[src/rtl/cpu_types_pkg.sv]
// Shared types and constants for the memory request arbiter and its helpers.
package cpu_types_pkg;

  localparam int unsigned ARB_ADDR_W  = 32;
  localparam int unsigned ARB_DATA_W  = 32;
  localparam int unsigned ARB_TIMEOUT = 255;

  typedef logic [ARB_DATA_W-1:0] word_t;

  typedef enum logic [1:0] {
    IDLE  = 2'd0,
    DATA  = 2'd1,
    INSTR = 2'd2,
    DONE  = 2'd3
  } arb_state_t;

  // True while a RAM transaction is in flight.
  function automatic logic is_busy(input arb_state_t s);
    return (s == DATA) || (s == INSTR);
  endfunction

endpackage

[src/rtl/mem_watchdog.sv]
// Saturating cycle counter used to abort a RAM transaction that never acks.
module mem_watchdog #(
  parameter int unsigned TIMEOUT = 255
) (
  input  logic clk,
  input  logic rst,
  input  logic clear_i,
  input  logic en_i,
  output logic timeout_o
);

  localparam int unsigned CNT_W = $clog2(TIMEOUT + 1);
  localparam logic [CNT_W-1:0] CNT_MAX = CNT_W'(TIMEOUT);

  logic [CNT_W-1:0] cnt_q;
  logic [CNT_W-1:0] cnt_d;

  // Clear wins over enable; the count sticks at CNT_MAX instead of wrapping.
  always_comb begin
    cnt_d = cnt_q;
    if (clear_i) begin
      cnt_d = {CNT_W{1'b0}};
    end else if (en_i && (cnt_q != CNT_MAX)) begin
      cnt_d = cnt_q + CNT_W'(1);
    end else begin
      cnt_d = cnt_q;
    end
  end

  // Counter register.
  always_ff @(posedge clk or posedge rst) begin
    if (rst) begin
      cnt_q <= {CNT_W{1'b0}};
    end else begin
      cnt_q <= cnt_d;
    end
  end

  assign timeout_o = (cnt_q == CNT_MAX);

endmodule

[src/rtl/mem_request_arbiter.sv]
// Arbitrates an instruction port and a data port onto a single-ported RAM.
// Data accesses win over fetches; one transaction outstanding at a time.
module mem_request_arbiter
  import cpu_types_pkg::*;
#(
  parameter int unsigned ADDR_W      = ARB_ADDR_W,
  parameter int unsigned DATA_W      = ARB_DATA_W,
  parameter int unsigned TIMEOUT_CYC = ARB_TIMEOUT
) (
  input  logic              CLK,
  input  logic              RST,
  input  logic              iREN,
  input  logic [ADDR_W-1:0] iaddr,
  output logic [DATA_W-1:0] iload,
  output logic              ihit,
  input  logic              dREN,
  input  logic              dWEN,
  input  logic [ADDR_W-1:0] daddr,
  input  logic [DATA_W-1:0] dstore,
  output logic [DATA_W-1:0] dload,
  output logic              dhit,
  output logic              ram_req,
  output logic              ram_we,
  output logic [ADDR_W-1:0] ram_addr,
  output logic [DATA_W-1:0] ram_wdata,
  input  logic [DATA_W-1:0] ram_rdata,
  input  logic              ram_ack,
  output logic              bus_err
);

  arb_state_t state_q, state_d;

  logic [ADDR_W-1:0] addr_q,  addr_d;
  logic [DATA_W-1:0] wdata_q, wdata_d;
  logic              we_q,    we_d;
  logic [DATA_W-1:0] dload_q, dload_d;
  logic [DATA_W-1:0] iload_q, iload_d;
  logic              dhit_q,  dhit_d;
  logic              ihit_q,  ihit_d;
  logic              bus_err_q, bus_err_d;

  logic wd_clear_s;
  logic wd_en_s;
  logic timeout_s;

  mem_watchdog #(
    .TIMEOUT (TIMEOUT_CYC)
  ) u_watchdog (
    .clk       (CLK),
    .rst       (RST),
    .clear_i   (wd_clear_s),
    .en_i      (wd_en_s),
    .timeout_o (timeout_s)
  );

  // State register.
  always_ff @(posedge CLK or posedge RST) begin
    if (RST) begin
      state_q <= IDLE;
    end else begin
      state_q <= state_d;
    end
  end

  // Next-state logic: ack beats a simultaneous timeout; DONE always lasts one cycle.
  always_comb begin
    state_d = state_q;
    case (state_q)
      IDLE: begin
        if (dREN || dWEN) begin
          state_d = DATA;
        end else if (iREN) begin
          state_d = INSTR;
        end else begin
          state_d = IDLE;
        end
      end
      DATA, INSTR: begin
        if (ram_ack) begin
          state_d = DONE;
        end else if (timeout_s) begin
          state_d = IDLE;
        end else begin
          state_d = state_q;
        end
      end
      DONE:    state_d = IDLE;
      default: state_d = IDLE;
    endcase
  end

  // Output/datapath next values: latch the request in IDLE, capture data and hits on ack.
  always_comb begin
    addr_d     = addr_q;
    wdata_d    = wdata_q;
    we_d       = we_q;
    dload_d    = dload_q;
    iload_d    = iload_q;
    dhit_d     = 1'b0;
    ihit_d     = 1'b0;
    bus_err_d  = bus_err_q;
    wd_clear_s = 1'b0;
    wd_en_s    = 1'b0;
    case (state_q)
      IDLE: begin
        if (dREN || dWEN) begin
          addr_d     = daddr;
          wdata_d    = dstore;
          we_d       = dWEN;
          wd_clear_s = 1'b1;
        end else if (iREN) begin
          addr_d     = iaddr;
          we_d       = 1'b0;
          wd_clear_s = 1'b1;
        end else begin
          wd_clear_s = 1'b0;
        end
      end
      DATA: begin
        if (ram_ack) begin
          dload_d = ram_rdata;
          dhit_d  = 1'b1;
        end else begin
          wd_en_s = 1'b1;
          if (timeout_s) begin
            bus_err_d = 1'b1;
          end else begin
            bus_err_d = bus_err_q;
          end
        end
      end
      INSTR: begin
        if (ram_ack) begin
          iload_d = ram_rdata;
          ihit_d  = 1'b1;
        end else begin
          wd_en_s = 1'b1;
          if (timeout_s) begin
            bus_err_d = 1'b1;
          end else begin
            bus_err_d = bus_err_q;
          end
        end
      end
      DONE:    wd_en_s = 1'b0;
      default: wd_en_s = 1'b0;
    endcase
  end

  // Datapath and output registers.
  always_ff @(posedge CLK or posedge RST) begin
    if (RST) begin
      addr_q    <= {ADDR_W{1'b0}};
      wdata_q   <= {DATA_W{1'b0}};
      we_q      <= 1'b0;
      dload_q   <= {DATA_W{1'b0}};
      iload_q   <= {DATA_W{1'b0}};
      dhit_q    <= 1'b0;
      ihit_q    <= 1'b0;
      bus_err_q <= 1'b0;
    end else begin
      addr_q    <= addr_d;
      wdata_q   <= wdata_d;
      we_q      <= we_d;
      dload_q   <= dload_d;
      iload_q   <= iload_d;
      dhit_q    <= dhit_d;
      ihit_q    <= ihit_d;
      bus_err_q <= bus_err_d;
    end
  end

  assign ram_req   = is_busy(state_q);
  assign ram_we    = we_q;
  assign ram_addr  = addr_q;
  assign ram_wdata = wdata_q;
  assign dload     = dload_q;
  assign iload     = iload_q;
  assign dhit      = dhit_q;
  assign ihit      = ihit_q;
  assign bus_err   = bus_err_q;

endmodule

[config.mk]
export PLATFORM = ihp-sg13g2
export DESIGN_NAME = mem_request_arbiter
export DESIGN_NICKNAME = d
export VERILOG_FILES = /design/src/rtl/cpu_types_pkg.sv /design/src/rtl/mem_watchdog.sv /design/src/rtl/mem_request_arbiter.sv
export SDC_FILE = /design/constraint.sdc
export NUM_CORES = 1
export LEC_CHECK = 0
export BUFFER_PORTS_ARGS = -buffer_cell sg13g2_buf_2
export CAP_MARGIN = 0
export CORE_ASPECT_RATIO = 0.8
export CORE_MARGIN = 24
export CORE_UTILIZATION = 44
export DETAILED_ROUTE_END_ITERATION = 6
export PLACE_DENSITY_LB_ADDON = 0.25
export SLEW_MARGIN = 20
export SYNTH_ARGS = -nofsm -noshare
export SYNTH_HDL_FRONTEND = slang
export SYNTH_SLANG_ARGS = --single-unit
[constraint.sdc]
create_clock -name CLK -period 3.5 [get_ports CLK]
set_input_delay 0.7 -clock CLK [delete_from_list [all_inputs] [get_ports CLK]]
set_output_delay 0.7 -clock CLK [all_outputs]
set_load 0.01 [all_outputs]
==> results.md, run 1 <==
- Area Overhead vs Synth: 37.04%
- Post-synthesis simple-gate area fraction: 0.03100
- Initial Util: 0.4541
- Sw power: 1.644 mW
- Synthesized flop and latch total: 142
- Most common cell in the synthesized netlist: mux2_1
- Post-CTS Setup Bufs: 0
- WL per Instance: 34.72 microns
- Post-Syn Area: 0.01083 sq mm
- TNS Setup: 0 ns
- Hold Buf Count CTS: 0
- Root Driver: buf_8
- Combinational power share: 0.248
- Fmax: 553.7 MHz
- Final Wtd Congestion: 0.5759
- Placement Rows: 36
- Leak Pwr: 702.3 nW
- Slowest stage cell, crit path: nor2b_1
- Int Power: 5.672 mW
- Setup crit end kind: register
- Peak supply drop: 6034 uV
- Rel. slew slack: 0.8664
- Metal4 wire length: 82 microns
- Post-synthesis mux area share: 0.2748
- Gr usage total: 0.07937
- Clk_skew: 0.003914 ns
- Core area: 0.02384 sq mm
- Average size of a mapped cell: 27.48 sq um
- Final wirelength: 25.94 mm
- Crit path max fanout: 8
- Post-synthesis xor/xnor area fraction: 0.001341
- Critical R2R Launch: state_q[0]
- Num CTS Buffers: 49
- Final min period: 1.806 ns
- Tapcell Cnt: 0
- CTS tree: built
- Worst slew pin tran: 0.3349 ns
- Failing checks: fanout limit
- Via count: 4,228
- Fraction of layout cells with a size suffix above 1: 0.4257
- Diodes inserted: 0
- Mapped Cells: 394
- R2R depth: 6
- Synth top area cells: dfrbpq_1 64%, mux2_1 27%, buf_8 1.1%
- CP most frequent cell: buf_1
- Switching Share: 0.2247
- Largest net degree at the start of global routing: 17
- Clock network fraction of total power: 0.265
- Sink Count: 142
- Synth cell count leaders: 164 x mux2_1, 142 x dfrbpq_1, 12 x inv_1, 10 x buf_2
- Drt pass-1 iters: 4
- PortBufs: 266
- Status: complete, but fails checks
- H-tree depth: 5
- CTS resizes: 0
- Clock transition at path regs: 0.03 ns
- Vias in the first global route: 4,790
- Critical Path Start: state_q[0]
- Routed Antenna Nets: 0
- GR Overflow Total: 0
- Final hold violation count: 0
- Worst setup SP type: register
- Slew Viols, Final: 0
- RSZ-0062 raised after global routing: false
- Top Layer Used: Metal4
- Skew-Pair Late Insertion Delay: 0.36 ns
- Max Buffers Root-to-Sink: 3
- CP Class: register to register
- Die ar.: 0.04206 sq mm
- DP HPWL: 21.04 mm
- Metal3 WL: 11.86 mm
- Max stage delay on crit path: 0.35 ns
- Final setup violation count: 0
- Die Wd: 223.4 microns
- Critical path data required time: 3.74 ns
- Final Hold Slack: 0.2948 ns
- Yosys top cell by area: dfrbpq_1
- Vias/cell: 5.660
- Worst Path Arrival: 2.05 ns
- Syn_nets: 528
- Routed Metal2 length: 13.99 mm
- Largest family of logic cells by synthesized area: multiplexers
- Top-area cell type share of the netlist area: 0.6425
- Max Cap Viol: 0
- YS warnings: 1
- Initial antenna violation count: 0
- Final routed DRC violation total: 0
- I/O Pins: 267
- HP Class: register to register
- First-pass GRT wire length: 37.66 mm
- Area fraction in compound gates after synthesis: 0.01423
- Cell variety after synth: 23
- Seq/Total Area, Yosys: 0.6425
- Max-fanout violation count: 1
- Fin crit share: 0.5160
- Cell Chain, Critical Path: nor2_1, nor2b_1, buf_1, buf_1, buf_1, mux2_1
- Die span in y: 188.3 microns
- Hold Path Cell Cnt: 1
- Sequential power share: 0.486
- Nets: 869
- 1st-iter DRT viols: 147
- Dominant synthesized flop cell: dfrbpq_1
- Min-delay src: bus_err
- Pwr dens: 493.1 mW/mm^2
- Reg2Reg Setup Slack: 1.69 ns
==> worst max-delay path: cells and delay by family, from the launching register on <==
family	cells	cell delay [ns]
flops	1	0.22
simple gates	2	0.53
buf+inv	3	0.73
mux	1	0.20
==> state kept, by name, summed over array words and instances (netlist names) <==
signal / cells
dload: 32
iload: 32
ram_addr: 32
ram_wdata: 32
u_watchdog.cnt_q: 8
state_q: 2
bus_err: 1
dhit: 1
ihit: 1
ram_we: 1
==> cell type report <==
| class | instances | area, sq um |
|---|---|---|
| fill | 1119 | 9005 |
| multi-input combinational | 217 | 3480 |
| inverter | 12 | 65.32 |
| sequential | 142 | 6956 |
| timing repair buffer | 313 | 2754 |
| clock buffer | 49 | 1504 |
| clock inverter | 14 | 76.20 |
==> power by group through the flow <==
stage               clock, mW  combinational [mW]  sequential (mW)
global placement            0                1.82             3.56
floorplan                   0               0.918             3.67
finish                   1.94                1.82             3.56
global route             2.04                1.96             3.63
detailed placement          0                1.85             3.57
CTS                      1.96                1.85             3.57
==> cell families after synthesis <==
logic type / after synthesis
mux: 164
flops: 142
simple gates: 36
buf+inv: 35
compound gates: 16
xor+xnor: 1
==> placed cells by master, fill, tap and decap left out, drive strengths merged, types with 2 or more instances in the layout <==
| cell | instances |
|---|---|
| buf | 362 |
| mux2 | 164 |
| dfrbpq | 142 |
| inv | 26 |
| o21ai | 8 |
| nand2 | 7 |
| nand3 | 7 |
| nor2 | 6 |
| nor3 | 5 |
| a21oi | 4 |
| nor2b | 3 |
| nand4 | 3 |
| a22oi | 3 |
| and4 | 2 |
==> metal layers <==
layer	global-route usage	vias to the layer above
Metal1	-	2219
Metal2	0.1906	1986
Metal3	0.1328	23
Metal4	0	0
Metal5	0	-
==> final timing paths <==
check                               end
min in group asynchronous  ram_wdata[0]
min reg2reg                     bus_err
min                             bus_err
max                        ram_addr[10]
max in group asynchronous     dload[26]
max reg2reg                ram_addr[10]
==> through the flow <==
stage	util	cells	setup WS, ns	power [mW]	area [sq um]
finish	0.6223	747	1.694	7.316	14840
CTS	0.6223	747	1.703	7.384	14840
detailed placement	0.5560	684	1.367	5.422	13260
global route	0.6223	747	1.577	7.631	14840
global placement	0.5560	684	1.464	5.383	13260
floorplan	-	394	0.1695	4.590	10830
Note: power is estimated with default switching activity, not from simulation.
==> inputs of run 2 (changes only) <==
--- a/config.mk
+++ b/config.mk
@@ -5,6 +5,7 @@
 export SDC_FILE = /design/constraint.sdc
 export NUM_CORES = 1
 export LEC_CHECK = 0
+export ABC_AREA = 1
 export BUFFER_PORTS_ARGS = -buffer_cell sg13g2_buf_2
 export CAP_MARGIN = 0
 export CORE_ASPECT_RATIO = 0.8
==> constraint.sdc (replaced) <==
create_clock -name CLK -period 1.48 [get_ports CLK]
set_input_delay 0.296 -clock CLK [delete_from_list [all_inputs] [get_ports CLK]]
set_output_delay 0.296 -clock CLK [all_outputs]
set_load 0.01 [all_outputs]
==> run 2 against run 1 <==
Compared with the run above: the run still ends with fanout limit unresolved; combinational power up 120%; clock power is 140% higher; critical path depth fell by 1; final cell count up 26%; routed wire length up 6.2%; register-to-register slack got worse by 1.5 ns; clock skew grew 0.0013 ns; core utilization up 1.4 points; worst setup slack got worse by 1.5 ns; die area shrank 0.74%; count of clock-buffer cells in the layout unchanged.
==> results.md, run 2 <==
- Final min period: 1.285 ns
- Num CTS Buffers: 49 (unchanged)
- Final setup violation count: 0 (unchanged)
- Most frequent cells in the layout: 273 x buf_2, 142 x dfrbpq_1, 97 x o21ai_1, 81 x nand2_1, 67 x buf_1 (was 266 x buf_2, 164 x mux2_1, 142 x dfrbpq_1, 47 x buf_1, 33 x buf_8)
- Area Overhead vs Synth: 40.80% (was 37.04%)
- 1st-iter DRT viols: 230 (was 147)
- CTS tree: built (unchanged)
- Syn_nets: 700 (was 528)
- Final Wtd Congestion: 0.5989 (was 0.5759)
- Vias/cell: 5.507 (was 5.660)
- Die span in y: 187.6 microns (was 188.3 microns)
- Routed Antenna Nets: 0 (unchanged)
- Fin util: 0.6367 (was 0.6223)
- Seq/Total Area, Yosys: 0.6488 (was 0.6425)
- CP Class: register to output pin (was register to register)
- Cell Chain, Critical Path: inv_1, nor2_1, nor2_1, inv_1, buf_2 (was nor2_1, nor2b_1, buf_1, buf_1, buf_1, mux2_1)
- Post-Syn Area: 0.01072 sq mm (was 0.01083 sq mm)
- Peak supply drop: 44,480 uV (was 6034 uV)
- Synthesized flop and latch total: 142 (unchanged)
- Sink Count: 142 (unchanged)
- Nets: 1,062 (was 869)
- Final routed DRC violation total: 0 (unchanged)
- Metal2 Resource Use GR: 0.2051 (was 0.1906)
- YS warnings: 1 (unchanged)
- Final hold violation count: 0 (unchanged)
- Initial Util: 0.4522 (was 0.4541)
- Max Cap Viol: 0 (unchanged)
- First-pass GRT wire length: 40.53 mm (was 37.66 mm)
- Slew Viols, Final: 0 (unchanged)
- Diodes inserted: 0 (unchanged)
- Initial antenna violation count: 0 (unchanged)
- Synth cell count leaders: 142 x dfrbpq_1, 97 x o21ai_1, 81 x nand2_1, 45 x inv_1 (was 164 x mux2_1, 142 x dfrbpq_1, 12 x inv_1, 10 x buf_2)
- Hold Buf Count CTS: 0 (unchanged)
- Synth top area cells: dfrbpq_1 65%, o21ai_1 8.2%, mux2_1 5.6% (was dfrbpq_1 64%, mux2_1 27%, buf_8 1.1%)
- Max-fanout violation count: 1 (unchanged)
- CTS resizes: 0 (unchanged)
- H-tree depth: 5 (unchanged)
- Gr usage total: 0.08556 (was 0.07937)
- WL per Instance: 29.31 microns (was 34.72 microns)
- Clock transition at path regs: 0.03 ns (about the same)
- Max Buffers Root-to-Sink: 3 (unchanged)
- Drt pass-1 iters: 5 (was 4)
- I/O Pins: 267 (unchanged)
- Clk_skew: 0.005254 ns (was 0.003914 ns)
- Final instance area: 0.01510 sq mm (was 0.01484 sq mm)
- Die Wd: 222.5 microns (was 223.4 microns)
- Total power: 16.67 mW (was 7.316 mW)
- Rel. slew slack: 0.9033 (was 0.8664)
- Fraction of layout cells with a size suffix above 1: 0.3553 (was 0.4257)
- Skew-Pair Late Insertion Delay: 0.36 ns (about the same)
- Grt peak-use layer: Metal2 (unchanged)
- Dominant synthesized flop cell: dfrbpq_1 (unchanged)
- Via count: 5,177 (was 4,228)
- Fin cells: 940 (was 747)
- Critical path data required time: 1.18 ns (was 3.74 ns)
- GR Overflow Total: 0 (unchanged)
- Average size of a mapped cell: 18.94 sq um (was 27.48 sq um)
- Status: complete, but fails checks (unchanged)
- Setup crit end kind: output pin (was register)
- Post-CTS Setup Bufs: 0 (unchanged)
- Placement Rows: 36 (unchanged)
- Placed cell count: 877 (was 684)
- Failing checks: fanout limit (unchanged)
- PortBufs: 266 (unchanged)
- Worst slew pin tran: 0.2425 ns (was 0.3349 ns)
- Crit path buffers/inverters: 3 (unchanged)
- GR Util Metal4: 0 (unchanged)
- Max stage delay on crit path: 0.20 ns (was 0.35 ns)
- Root Driver: buf_8 (unchanged)
- Fmax: 778.1 MHz
- Top-area cell type share of the netlist area: 0.6488 (was 0.6425)
- Most common cell in the synthesized netlist: dfrbpq_1 (was mux2_1)
- Placed cell areas: 0.01352 sq mm (was 0.01326 sq mm)
- Yosys top cell by area: dfrbpq_1 (unchanged)
- TNS Setup: 0 ns (unchanged)
- DP HPWL: 22.22 mm (was 21.04 mm)
- HP Class: input pin to register (was register to register)
- Cell variety after synth: 21 (was 23)
- Leak Pwr: 659.6 nW (was 702.3 nW)
- Most common cell after layout, fill and taps aside: buf_2 (unchanged)
- Worst Path Arrival: 0.99 ns (was 2.05 ns)
- Mapped Cells: 566 (was 394)
- Die ar.: 0.04175 sq mm (was 0.04206 sq mm)
- Vias in the first global route: 5,443 (was 4,790)
- Pwr dens: 1104 mW/mm^2 (was 493.1 mW/mm^2)
- Worst setup SP type: register (unchanged)
- Metal3 usage in global routing: 0.1427 (was 0.1328)
- Slowest stage cell, crit path: dfrbpq_1 (was nor2b_1)
- Fin crit share: 0.8684
- Core area: 0.02371 sq mm (was 0.02384 sq mm)
- Tapcell Cnt: 0 (unchanged)
- Largest net degree at the start of global routing: 17 (unchanged)
- CP top delay family: buffers and inverters (unchanged)
- RSZ-0062 raised after global routing: false (unchanged)
- Crit path max fanout: 4 (was 8)
- Final wirelength: 27.55 mm (was 25.94 mm)
run 2: changes by cell type in the layout (fill, tap and decap cells not counted), moves of 7 or more:
| cell | before | now |
|---|---|---|
| mux2_1 | 164 | 33 |
| nor2_1 | 5 | 37 |
| o21ai_1 | 8 | 97 |
| nand2b_1 | 0 | 37 |
| buf_2 | 266 | 273 |
| buf_1 | 47 | 67 |
| inv_1 | 26 | 58 |
| nand2_1 | 7 | 81 |
| a21oi_1 | 4 | 34 |
run 2: where the power goes:
part	internal (mW)	switching (mW)
clock	3.23	1.36
combinational	1.86	2.07
sequential	7.55	0.605
total	12.6	4.04
run 2: worst paths after layout:
kind                                      from                   to  slack, ns  cells past startpoint
max                                 state_q[1]              ram_req       0.19                      5
min                               ram_rdata[9]             iload[9]       0.12                      3
max reg2reg                u_watchdog.cnt_q[0]              bus_err       0.23                      6
min reg2reg                            bus_err              bus_err       0.28                      1
max in group asynchronous                  RST             dload[9]       0.77                      4
min in group asynchronous                  RST  u_watchdog.cnt_q[7]       0.27                      3
run 2: worst min-delay path: cells and delay by family:
family | cells | cell delay [ns]
buffers and inverters | 2 | 0.10
AOI/OAI and AO/OA | 1 | 0.06
run 2: final cells by class:
cell class | instances | area (sq um)
inverter | 46 | 261.3
fill | 1184 | 8615
clock buffer | 49 | 1504
multi-input combinational | 344 | 3244
clock inverter | 14 | 76.20
sequential | 142 | 6956
timing repair buffer | 345 | 3054
run 2: metal layers:
layer | up-vias | wire (microns)
Metal5 | - | 0
Metal1 | 2711 | -
Metal4 | 0 | 297
Metal2 | 2413 | 14360
Metal3 | 53 | 12890
run 2: stage by stage:
step	hold slack, ns	setup WS [ns]
detailed placement	0.2802	0.09396
floorplan	0.2701	0.3577
finish	0.1246	0.1948
CTS	0.1031	0.1655
global placement	0.2767	0.1591
global route	0.09511	0.1019
run 2: cell families after synthesis:
group	synth area share
XOR/XNOR	0.001354
multiplexers	0.05585
AND/OR/NAND/NOR	0.1323
flip-flops	0.6488
AO/OA/AOI/OAI	0.1130
buffers and inverters	0.04857
==> inputs of run 3 (changes only) <==
--- a/config.mk
+++ b/config.mk
@@ -10,10 +10,12 @@
 export CAP_MARGIN = 0
 export CORE_ASPECT_RATIO = 0.8
 export CORE_MARGIN = 24
-export CORE_UTILIZATION = 44
+export CORE_UTILIZATION = 46
 export DETAILED_ROUTE_END_ITERATION = 6
 export PLACE_DENSITY_LB_ADDON = 0.25
+export SETUP_SLACK_MARGIN = 0.02
 export SLEW_MARGIN = 20
 export SYNTH_ARGS = -nofsm -noshare
 export SYNTH_HDL_FRONTEND = slang
+export SYNTH_HIERARCHICAL = 1
 export SYNTH_SLANG_ARGS = --single-unit
==> run 3 against run 2 <==
Compared with the run above: the run still ends with fanout limit unresolved; count of clock-buffer cells in the layout stayed put; global-route usage is 0.16 points lower; routed wire length is 5.1% higher; largest cell class unchanged; clock skew is 0.0015 ns higher; final cell count is 21% higher; synthesized area is 16% higher; worst setup slack better by 0.10 ns; core utilization is 1.7 points lower; sequential cell count stayed put; synthesized cell count is 34% higher; critical path depth is 3 lower.
==> results.md, run 3 <==
- Reg2Reg Setup Slack: 0.32 ns (was 0.23 ns)
- Max Buffers Root-to-Sink: 3 (unchanged)
- Most frequent cells in the layout: 278 x buf_2, 142 x dfrbpq_1, 127 x inv_1, 123 x nand2_1, 96 x o21ai_1 (was 273 x buf_2, 142 x dfrbpq_1, 97 x o21ai_1, 81 x nand2_1, 67 x buf_1)
- Final min period: 1.185 ns (was 1.285 ns)
- Final Hold Slack: 0.1075 ns (was 0.1246 ns)
- Hold Buf Count CTS: 0 (unchanged)
- Dominant synthesized flop cell: dfrbpq_1 (unchanged)
- Fill cells: 1,417 (was 1,184)
- Initial antenna violation count: 0 (unchanged)
- Tapcell Cnt: 0 (unchanged)
- Post-CTS Setup Bufs: 0 (unchanged)
- Sw power: 4.321 mW (was 4.036 mW)
- RSZ-0062 raised after global routing: false (unchanged)
- Synthesized flop and latch total: 142 (unchanged)
- Worst setup SP type: register (unchanged)
- Area Overhead vs Synth: 31.57% (was 40.80%)
- Critical R2R Launch: state_q[0] (was u_watchdog.cnt_q[0])
- Max Cap Viol: 0 (unchanged)
- Clk_skew: 0.006749 ns (was 0.005254 ns)
- Worst Path Arrival: 0.89 ns (was 0.99 ns)
- H-tree depth: 5 (unchanged)
- Area fraction in compound gates after synthesis: 0.07289 (was 0.1130)
- Hold Path Cell Cnt: 3 (unchanged)
- Final wirelength: 28.96 mm (was 27.55 mm)
- Vias/cell: 5.124 (was 5.507)
- Fmax: 844.0 MHz (was 778.1 MHz)
- Seq/Total Area, Yosys: 0.5612 (was 0.6488)
- Failing checks: fanout limit (unchanged)
- Max-fanout violation count: 1 (unchanged)
- Routed Antenna Nets: 0 (unchanged)
- Min-delay src: dstore[5] (was ram_rdata[9])
- Syn_nets: 890 (was 700)
- Sequential power share: 0.479 (was 0.489)
- GR Overflow Total: 0 (unchanged)
- Final hold violation count: 0 (unchanged)
- Pre-CTS WS: 0.2188 ns (was 0.09396 ns)
- Die ar.: 0.04511 sq mm (was 0.04175 sq mm)
- Fin crit share: 0.8006 (was 0.8684)
- CP Class: register to output pin (unchanged)
- Worst slew pin tran: 0.2259 ns (was 0.2425 ns)
- Hold worst-path end: ram_wdata[5] (was iload[9])
- R2R depth: 7 (was 6)
- Most common cell in the synthesized netlist: dfrbpq_1 (unchanged)
- Critical path data required time: 1.18 ns (about the same)
- PortBufs: 266 (unchanged)
- Placement Rows: 38 (was 36)
- Post-Syn Area: 0.01240 sq mm (was 0.01072 sq mm)
- WL per Instance: 25.42 microns (was 29.31 microns)
- Via count: 5,836 (was 5,177)
- Gr usage total: 0.08399 (was 0.08556)
- Post-synthesis simple-gate area fraction: 0.2433 (was 0.1323)
- Setup crit end kind: output pin (unchanged)
- Synth top area cells: dfrbpq_1 56%, nand2_1 7.2%, o21ai_1 7.0% (was dfrbpq_1 65%, o21ai_1 8.2%, mux2_1 5.6%)
- Largest net degree at the start of global routing: 17 (unchanged)
- Multi-input logic area: 0.003934 sq mm (was 0.003244 sq mm)
- Clock transition at path regs: 0.03 ns (about the same)
- Clock network fraction of total power: 0.272 (was 0.275)
- Final routed DRC violation total: 0 (unchanged)
- Final Wtd Congestion: 0.5826 (was 0.5989)
- Sink Count: 142 (unchanged)
- TNS Setup: 0 ns (unchanged)
- Post-synthesis xor/xnor area fraction: 0.001171 (was 0.001354)
- Skew-Pair Late Insertion Delay: 0.36 ns (about the same)
- Root Driver: buf_8 (unchanged)
- Top-area cell type share of the netlist area: 0.5612 (was 0.6488)
- Initial Util: 0.4707 (was 0.4522)
- Nets: 1,261 (was 1,062)
- HP Class: input pin to register (unchanged)
- I/O Pins: 267 (unchanged)
- Peak supply drop: 20,010 uV (was 44,480 uV)
- Status: complete, but fails checks (unchanged)
- CTS tree: built (unchanged)
- YS warnings: 4 (was 1)
- Drt pass-1 iters: 4 (was 5)
- FF/Latch Area: 0.006956 sq mm (unchanged)
- Synth cell count leaders: 142 x dfrbpq_1, 123 x nand2_1, 114 x inv_1, 96 x o21ai_1, 61 x nand2_2 (was 142 x dfrbpq_1, 97 x o21ai_1, 81 x nand2_1, 45 x inv_1)
- Slew Viols, Final: 0 (unchanged)
- Core area: 0.02634 sq mm (was 0.02371 sq mm)
- Num CTS Buffers: 49 (unchanged)
- Leak Pwr: 739.0 nW (was 659.6 nW)
- Int Power: 12.62 mW (was 12.63 mW)
- DP HPWL: 23.38 mm (was 22.22 mm)
- Final setup violation count: 0 (unchanged)
- CTS resizes: 0 (unchanged)
- Average size of a mapped cell: 16.40 sq um (was 18.94 sq um)
- Pwr dens: 1039 mW/mm^2 (was 1104 mW/mm^2)
- Most common cell after layout, fill and taps aside: buf_2 (unchanged)
- Cell variety after synth: 23 (was 21)
- 1st-iter DRT viols: 290 (was 230)
- Fraction of layout cells with a size suffix above 1: 0.3494 (was 0.3553)
- Largest family of logic cells by synthesized area: simple AND/OR/NAND/NOR gates (unchanged)
- Diodes inserted: 0 (unchanged)
- Crit path max fanout: 5 (was 4)
- Switching Share: 0.2551 (was 0.2421)
- Combinational power share: 0.248 (was 0.236)
- R2R Path End: ram_addr[23] (was bus_err)
- Die span in y: 194.8 microns (was 187.6 microns)
- Post-synthesis mux area share: 0 (was 0.05585)
- Yosys top cell by area: dfrbpq_1 (unchanged)
- Rel. slew slack: 0.9099 (was 0.9033)
- First-pass GRT wire length: 44.14 mm (was 40.53 mm)
- Die Wd: 231.5 microns (was 222.5 microns)
- Final critical-path setup slack: 0.2952 ns (was 0.1948 ns)
- Mapped Cells: 756 (was 566)
- Vias in the first global route: 6,222 (was 5,443)
## run 3: critical path: stages (launching register included)
cell      delay (ns)
dfrbpq_1        0.23
xor2_1          0.17
buf_2           0.13
## run 3: final cells by class
type	count	share of cell area
multi-input cells	451	0.2412
flip-flops and latches	142	0.4265
inverters	116	0.03927
clock inverters	14	0.004672
clock buffers	49	0.09222
repair buffers	367	0.1961
## run 3: routing by layer
layer   vias up  routed length, microns  track usage
Metal5        -                       0            0
Metal4        0                     445            0
Metal3       48                   12860       0.1348
Metal2     2563                   15650       0.2088
Metal1     3225                       -            -
## run 3: logic make-up after synthesis
logic type,after synthesis
AOI/OAI and AO/OA,99
xor gates and xnor gates,1
buffers and inverters,163
DFF,142
and+or+nand+nor,351
## run 3: power by group through the flow
stage / Sequential [mW] / Combinational [mW] / Clock [mW]
after global placement: 8.13 / 4.20 / 0
after detailed placement: 8.16 / 4.29 / 0
after global routing: 8.27 / 4.70 / 4.86
after CTS: 8.15 / 4.30 / 4.67
after floorplan: 8.38 / 2.25 / 0
final: 8.12 / 4.20 / 4.61
## run 3: how the worst max path moves through the flow
stage                                     end       start
after floorplan           u_watchdog/cnt_q[4]        dWEN
after global placement           ram_addr[23]        dWEN
after detailed placement         ram_addr[22]        dWEN
after CTS                             ram_req  state_q[0]
after global routing                  ram_req  state_q[0]
final                                 ram_req  state_q[0]
## run 3: through the flow
stage                 util  power [mW]  cells  cell area (sq um)
finish              0.6192       16.94   1139              16310
global route        0.6192       17.83   1139              16310
CTS                 0.6192       17.11   1139              16310
detailed placement  0.5592       12.45   1076              14730
global placement    0.5592       12.33   1076              14730
floorplan                -       10.64    756              12400
